File: config.mk
export PLATFORM = ihp-sg13g2
export DESIGN_NAME = coin_button_debounce_flat
export DESIGN_NICKNAME = d
export VERILOG_FILES = /design/src/rtl/coin_button_debounce_if.sv /design/src/rtl/coin_button_debounce.sv /design/src/flat_wrapper.sv
export SDC_FILE = /design/constraint.sdc
export NUM_CORES = 1
export LEC_CHECK = 0
export BUFFER_PORTS_ARGS = -buffer_cell sg13g2_buf_4
export CAP_MARGIN = 20
export CORE_AREA = 25 25 88 91
export CTS_CLUSTER_DIAMETER = 30
export CTS_CLUSTER_SIZE = 4
export DETAILED_ROUTE_END_ITERATION = 10
export DIE_AREA = 0 0 113 116
export GPL_TIMING_DRIVEN = 0
export PLACE_DENSITY = 0.68
export SYNTH_ARGS = -nofsm -noshare
export SYNTH_HDL_FRONTEND = slang
export SYNTH_SLANG_ARGS = --single-unit
File: constraint.sdc
create_clock -name clk -period 2.2 [get_ports clk]
set_input_delay 0.22 -clock clk [delete_from_list [all_inputs] [get_ports clk]]
set_output_delay 0.22 -clock clk [all_outputs]
set_load 0.02 [all_outputs]
File: src/rtl/coin_button_debounce_if.sv
// Coin button bundle: raw button lines in, conditioned press level and events out.
// Pure wiring, no latency of its own.
// No backpressure: every signal is a level or a single-cycle event.
interface coin_button_debounce_if #(
  parameter int N_COINS = 3
);
  logic [N_COINS-1:0] coin_raw_i;
  logic               pressed_o;
  logic [N_COINS-1:0] coin_sel_o;
  logic               press_pulse_o;
  logic               release_pulse_o;
  logic               conflict_o;

  // Button side: drives the raw lines and consumes the conditioned outputs.
  modport master (
    output coin_raw_i,
    input  pressed_o,
    input  coin_sel_o,
    input  press_pulse_o,
    input  release_pulse_o,
    input  conflict_o
  );

  // Debouncer side.
  modport slave (
    input  coin_raw_i,
    output pressed_o,
    output coin_sel_o,
    output press_pulse_o,
    output release_pulse_o,
    output conflict_o
  );
endinterface

File: src/rtl/coin_button_debounce.sv
// Synchronise, debounce and arbitrate coin buttons into one clean held level plus events.
// Latency: raw stable -> pressed_o change after DEBOUNCE_CYCLES+3 edges (2 sync + 1 capture + count).
// No backpressure: outputs are registered levels/pulses, the consumer samples them every cycle.
module coin_button_debounce #(
  parameter int N_COINS         = 3,
  parameter int DEBOUNCE_CYCLES = 16
) (
  input  logic                  clk,
  input  logic                  reset_ni,
  coin_button_debounce_if.slave bus
);

  localparam int CNT_W = $clog2(DEBOUNCE_CYCLES + 1);
  localparam logic [CNT_W-1:0] CNT_LAST = CNT_W'(DEBOUNCE_CYCLES - 1);

  typedef enum logic [1:0] {
    IDLE      = 2'd0,
    DEB_PRESS = 2'd1,
    HELD      = 2'd2,
    DEB_REL   = 2'd3
  } state_e;

  logic [N_COINS-1:0] sync1_q, sync1_d;
  logic [N_COINS-1:0] sync2_q, sync2_d;
  state_e             state_q, state_d;
  logic [CNT_W-1:0]   cnt_q, cnt_d;
  logic [N_COINS-1:0] cand_q, cand_d;

  logic               pressed_q, pressed_d;
  logic [N_COINS-1:0] coin_sel_q, coin_sel_d;
  logic               press_pulse_q, press_pulse_d;
  logic               release_pulse_q, release_pulse_d;
  logic               conflict_q, conflict_d;

  logic [N_COINS-1:0] lowest_set;
  logic               cand_hit;
  logic               held_next;

  // Two-stage synchroniser inputs; the FSM only ever looks at sync2_q.
  always_comb begin
    sync1_d = bus.coin_raw_i;
    sync2_d = sync1_q;
  end

  // Synchroniser flops.
  always_ff @(posedge clk or negedge reset_ni) begin
    if (!reset_ni) begin
      sync1_q <= '0;
      sync2_q <= '0;
    end else begin
      sync1_q <= sync1_d;
      sync2_q <= sync2_d;
    end
  end

  // FSM state, debounce counter and locked candidate coin.
  always_ff @(posedge clk or negedge reset_ni) begin
    if (!reset_ni) begin
      state_q <= IDLE;
      cnt_q   <= '0;
      cand_q  <= '0;
    end else begin
      state_q <= state_d;
      cnt_q   <= cnt_d;
      cand_q  <= cand_d;
    end
  end

  // Next state: the candidate is fixed on leaving IDLE and is the only bit watched until IDLE again.
  always_comb begin
    state_d    = state_q;
    cnt_d      = cnt_q;
    cand_d     = cand_q;
    // Isolate the lowest set bit so simultaneous presses resolve to the lowest index.
    lowest_set = sync2_q & (~sync2_q + N_COINS'(1));
    cand_hit   = |(sync2_q & cand_q);
    case (state_q)
      IDLE: begin
        if (|sync2_q) begin
          cand_d  = lowest_set;
          cnt_d   = '0;
          state_d = DEB_PRESS;
        end
      end
      DEB_PRESS: begin
        if (!cand_hit) begin
          state_d = IDLE;
        end else if (cnt_q == CNT_LAST) begin
          state_d = HELD;
        end else begin
          cnt_d = cnt_q + 1'b1;
        end
      end
      HELD: begin
        if (!cand_hit) begin
          cnt_d   = '0;
          state_d = DEB_REL;
        end
      end
      DEB_REL: begin
        if (cand_hit) begin
          state_d = HELD;
        end else if (cnt_q == CNT_LAST) begin
          state_d = IDLE;
        end else begin
          cnt_d = cnt_q + 1'b1;
        end
      end
      default: state_d = IDLE;
    endcase
  end

  // Outputs derived from the upcoming state so the registered outputs line up with that state.
  always_comb begin
    held_next       = (state_d == HELD) || (state_d == DEB_REL);
    pressed_d       = held_next;
    coin_sel_d      = held_next ? cand_d : '0;
    press_pulse_d   = (state_q == DEB_PRESS) && (state_d == HELD);
    release_pulse_d = (state_q == DEB_REL) && (state_d == IDLE);
    conflict_d      = held_next && (|(sync2_q & ~cand_d));
  end

  // Output registers.
  always_ff @(posedge clk or negedge reset_ni) begin
    if (!reset_ni) begin
      pressed_q       <= 1'b0;
      coin_sel_q      <= '0;
      press_pulse_q   <= 1'b0;
      release_pulse_q <= 1'b0;
      conflict_q      <= 1'b0;
    end else begin
      pressed_q       <= pressed_d;
      coin_sel_q      <= coin_sel_d;
      press_pulse_q   <= press_pulse_d;
      release_pulse_q <= release_pulse_d;
      conflict_q      <= conflict_d;
    end
  end

  assign bus.pressed_o       = pressed_q;
  assign bus.coin_sel_o      = coin_sel_q;
  assign bus.press_pulse_o   = press_pulse_q;
  assign bus.release_pulse_o = release_pulse_q;
  assign bus.conflict_o      = conflict_q;

endmodule

File: src/flat_wrapper.sv
// flat-port wrapper written by rule: the top's interface ports become plain ports
module coin_button_debounce_flat 
#(
  parameter int N_COINS         = 3,
  parameter int DEBOUNCE_CYCLES = 16
)
  (clk, reset_ni, bus_coin_raw_i, bus_pressed_o, bus_coin_sel_o, bus_press_pulse_o, bus_release_pulse_o, bus_conflict_o);
  coin_button_debounce_if #(.N_COINS(N_COINS)) bus_i ();
  input  logic clk;
  input  logic reset_ni;
  input wire logic [$bits(bus_i.coin_raw_i)-1:0] bus_coin_raw_i;
  output wire logic [$bits(bus_i.pressed_o)-1:0] bus_pressed_o;
  output wire logic [$bits(bus_i.coin_sel_o)-1:0] bus_coin_sel_o;
  output wire logic [$bits(bus_i.press_pulse_o)-1:0] bus_press_pulse_o;
  output wire logic [$bits(bus_i.release_pulse_o)-1:0] bus_release_pulse_o;
  output wire logic [$bits(bus_i.conflict_o)-1:0] bus_conflict_o;
  assign bus_i.coin_raw_i = bus_coin_raw_i;
  assign bus_pressed_o = bus_i.pressed_o;
  assign bus_coin_sel_o = bus_i.coin_sel_o;
  assign bus_press_pulse_o = bus_i.press_pulse_o;
  assign bus_release_pulse_o = bus_i.release_pulse_o;
  assign bus_conflict_o = bus_i.conflict_o;
  coin_button_debounce #(.N_COINS(N_COINS), .DEBOUNCE_CYCLES(DEBOUNCE_CYCLES)) u_core (.clk(clk), .reset_ni(reset_ni), .bus(bus_i));
endmodule
==> metrics.txt <==
status completed; top cells by count, synth dfrbpq_1, inv_1, and2_1, a22oi_1, o21ai_1; CP required between 2000 and 2500 ps; Hold Buf Count CTS 0; startpoint types register; cts repair resizes 0; dpl hpwl roughly 2100 µm; post-synth top area cell dfrbpq_1; CTS tree done; CP Max Fanout 8; Die Wd 113 µm; Synth cell types 27; DR iter-0 viols 61; initial antenna violation count 0; Total Routing Usage GR about 3.2%; Max IR drop VDD roughly 0.0036 V; Data arrival, critical path around 1500 ps; Slew Limit Fails 0; WL Metal2 ~1400 µm; reg2reg end u_core.bus.coin_sel_o[0]$_DFF_PN0_; Die H 116 µm; first-pass GRT wire length between 4000 and 5000 µm; area post-placement approximately 2000 µm²; WL Metal3 1270 µm; Most used DFF post-synth dfrbpq_1; Tap Count 0; input/output buffers 11; Clk Latency, worst-skew pair 200 ps; cell leakage power between 100 and 150 nW; die area between 10000 and 15000 µm²; Period Utilization, post-route between 60% and 70%; setup slack after layout approximately 840 ps; Slew @ Worst Pin about 430 ps; Fillers roughly 230; fin nets between 100 and 150; Root Buffer buf_2; CORE AREA 4010 µm²; R2R Setup Slk 840 ps; clock skew 15.8 ps; max-fanout violation count 0; Hold WS between 100 and 150 ps; fraction of layout cells with a size suffix above 1 a little under a fifth; row count 17; Reg area around 1100 µm²; CP endpoint kind register; hold path depth 1; fin crit period between 1000 and 1500 ps; GRT overflow 0; post-synthesis simple-gate area fraction roughly 18%; synth top area cells dfrbpq_1, a22oi_1, and2_1, mux2_1, o21ai_1; Min-Delay Startpoint bus_coin_raw_i[2]; reg2reg start u_core.cnt_q[0]$_DFFE_PN0P_; # setup viols final 0; post-synthesis compound-gate area fraction between 10% and 20%; Achievable Freq about 730 MHz; total wire length ~2800 µm; Ports 12; post-synthesis xor/xnor area fraction 0%; post-synthesis net count 100; Multi-input gate area about 640 µm²; RSZ-0062 raised after global routing false; H-tree levels 2; vias per cell 6.24; Routed Antenna Nets 0; Worst Hold End u_core.sync1_q[2]$_DFF_PN0_; Final Cell Area approximately 2100 µm²; multiplexer share of the synthesized area under 10%; Post-Layout Cell Count 120; post-CTS setup buffers 0; register area share after synthesis 59.5%; Clock Path Buffers 2; Syn Inst Count 95; final hold violations 0; Reg2Reg Depth 6; HP Class in2reg; post-place setup slack roughly 860 ps; most common cell in the netlist dfrbpq_1; clk sinks 22; DP Cell Count approximately 110; Initial Util approximately 45%; synth warn 1; dominant combinational cell family by area after synthesis simple AND/OR/NAND/NOR gates; Synth Area per Inst 19.1 µm²; largest net degree at the start of global routing 9; diode count 0; DR DRC count 0; CTS Buf Count 5; Metal4 WL roughly 54 µm; max-capacitance violation count 0; drt first pass iters 4; synthesis-stage register bit count 22; vias post-DR between 700 and 800; Slew headroom between 80% and 90%; Worst-path clk slew around 80 ps; post-synth top area share between 50 and 60%; PwrDens ~570 nW/µm²; Area Growth Syn to Fin 14.7%; critical setup path kind reg2reg; setup_tns 0 ps; Synth Cell Area between 1500 and 2000 µm²; wire per inst 23.1 µm; global placement routability congestion 0.484; vias in the first global route around 760
==> routing by layer <==
layer	vias up	part of all wire, %	GRT usage (%)
Metal1	401	-	-
Metal2	334	52	8.05
Metal3	14	46	5.18
Metal4	0	2.0	0
Metal5	-	0	0
==> worst max path at each step <==
| stage | slack, ps | startpoint | end | cells past startpoint |
|---|---|---|---|---|
| after detailed placement | 860 | u_core.cnt_q[0]$_DFFE_PN0P_ | u_core.bus.coin_sel_o[0]$_DFF_PN0_ | 6 |
| after CTS | 830 | u_core.cnt_q[0]$_DFFE_PN0P_ | u_core.bus.coin_sel_o[0]$_DFF_PN0_ | 6 |
| after global routing | 700 | u_core.cnt_q[0]$_DFFE_PN0P_ | u_core.bus.coin_sel_o[0]$_DFF_PN0_ | 6 |
| after floorplan | 1210 | u_core.cnt_q[0]$_DFFE_PN0P_ | u_core.bus.coin_sel_o[2]$_DFF_PN0_ | 5 |
| final | 840 | u_core.cnt_q[0]$_DFFE_PN0P_ | u_core.bus.coin_sel_o[0]$_DFF_PN0_ | 6 |
| after global placement | 1030 | u_core.sync2_q[0]$_DFF_PN0_ | u_core.cnt_q[0]$_DFFE_PN0P_ | 4 |
==> critical path, cell delays in order, from the launching register on <==
cell and delay (ps):
dfrbpq_1 210, buf_8 70, buf_1 140, nand3_1 240, nor3_2 250, mux2_2 260
and2_1 80
==> sequential cells by signal, summed over array words and instances, names as in the netlist <==
| name | count |
|---|---|
| u_core.cand_q | 3 |
| u_core.sync2_q | 3 |
| u_core.bus.coin_sel_o | 3 |
| u_core.bus.pressed_o | 1 |
| u_core.sync1_q | 3 |
| u_core.state_q | 1 |
| u_core.bus.release_pulse_o | 1 |
| u_core.bus.conflict_o | 1 |
| u_core.cnt_q | 5 |
| u_core.bus.press_pulse_o | 1 |
==> layout make-up <==
| class | count | area share (%) |
|---|---|---|
| Buffer | 4 | 2.27 |
| Inverter | 9 | 2.36 |
| Clock inverter | 2 | 0.524 |
| Sequential cell | 22 | 51.9 |
| Timing Repair Buffer | 18 | 10.1 |
| Multi-Input combinational cell | 60 | 30.7 |
| Clock buffer | 5 | 2.18 |
==> logic make-up (layout without fill, tap and decap cells) <==
| family | Yosys count | in the layout |
|---|---|---|
| compound gates | 22 | 22 |
| buf+inv | 13 | 38 |
| flops | 22 | 22 |
| mux | 5 | 5 |
| simple gates | 33 | 33 |
==> through the flow <==
stage	util, %	total power, W
final	51.8	0.00118
after detailed placement	50.4	0.00106
after global routing	51.8	0.00125
after floorplan	-	0.000961
after CTS	51.8	0.00119
after global placement	49.1	0.00103
==> layout by cell type (no fill, tap or decap) <==
master / Yosys / layout
a21o_1: 1 / 1
a21oi_1: 5 / 5
a221oi_1: 2 / 2
a22oi_1: 7 / 7
and2_1: 8 / 8
and3_1: 2 / 2
and4_1: 1 / 1
buf_1: 2 / 9
buf_2: 1 / 6
buf_4: 0 / 11
buf_8: 1 / 1
dfrbpq_1: 22 / 22
inv_1: 9 / 11
mux2_1: 4 / 4
mux2_2: 1 / 1
nand2_1: 4 / 4
nand2_2: 1 / 1
nand2b_1: 1 / 1
nand3_1: 3 / 3
nand4_1: 1 / 1
nor2_1: 2 / 2
nor2_2: 1 / 1
nor2b_1: 2 / 2
nor3_1: 3 / 3
nor3_2: 1 / 1
o21ai_1: 7 / 7
or2_1: 2 / 2
or3_1: 1 / 1
==> power by group <==
part	switching (W)	total, W	internal, W
registers	0.0000381	0.000697	0.000659
clock network	0.0000836	0.000132	0.0000482
logic	0.000189	0.000355	0.000166
No activity file was read; power rests on OpenSTA's default activity.
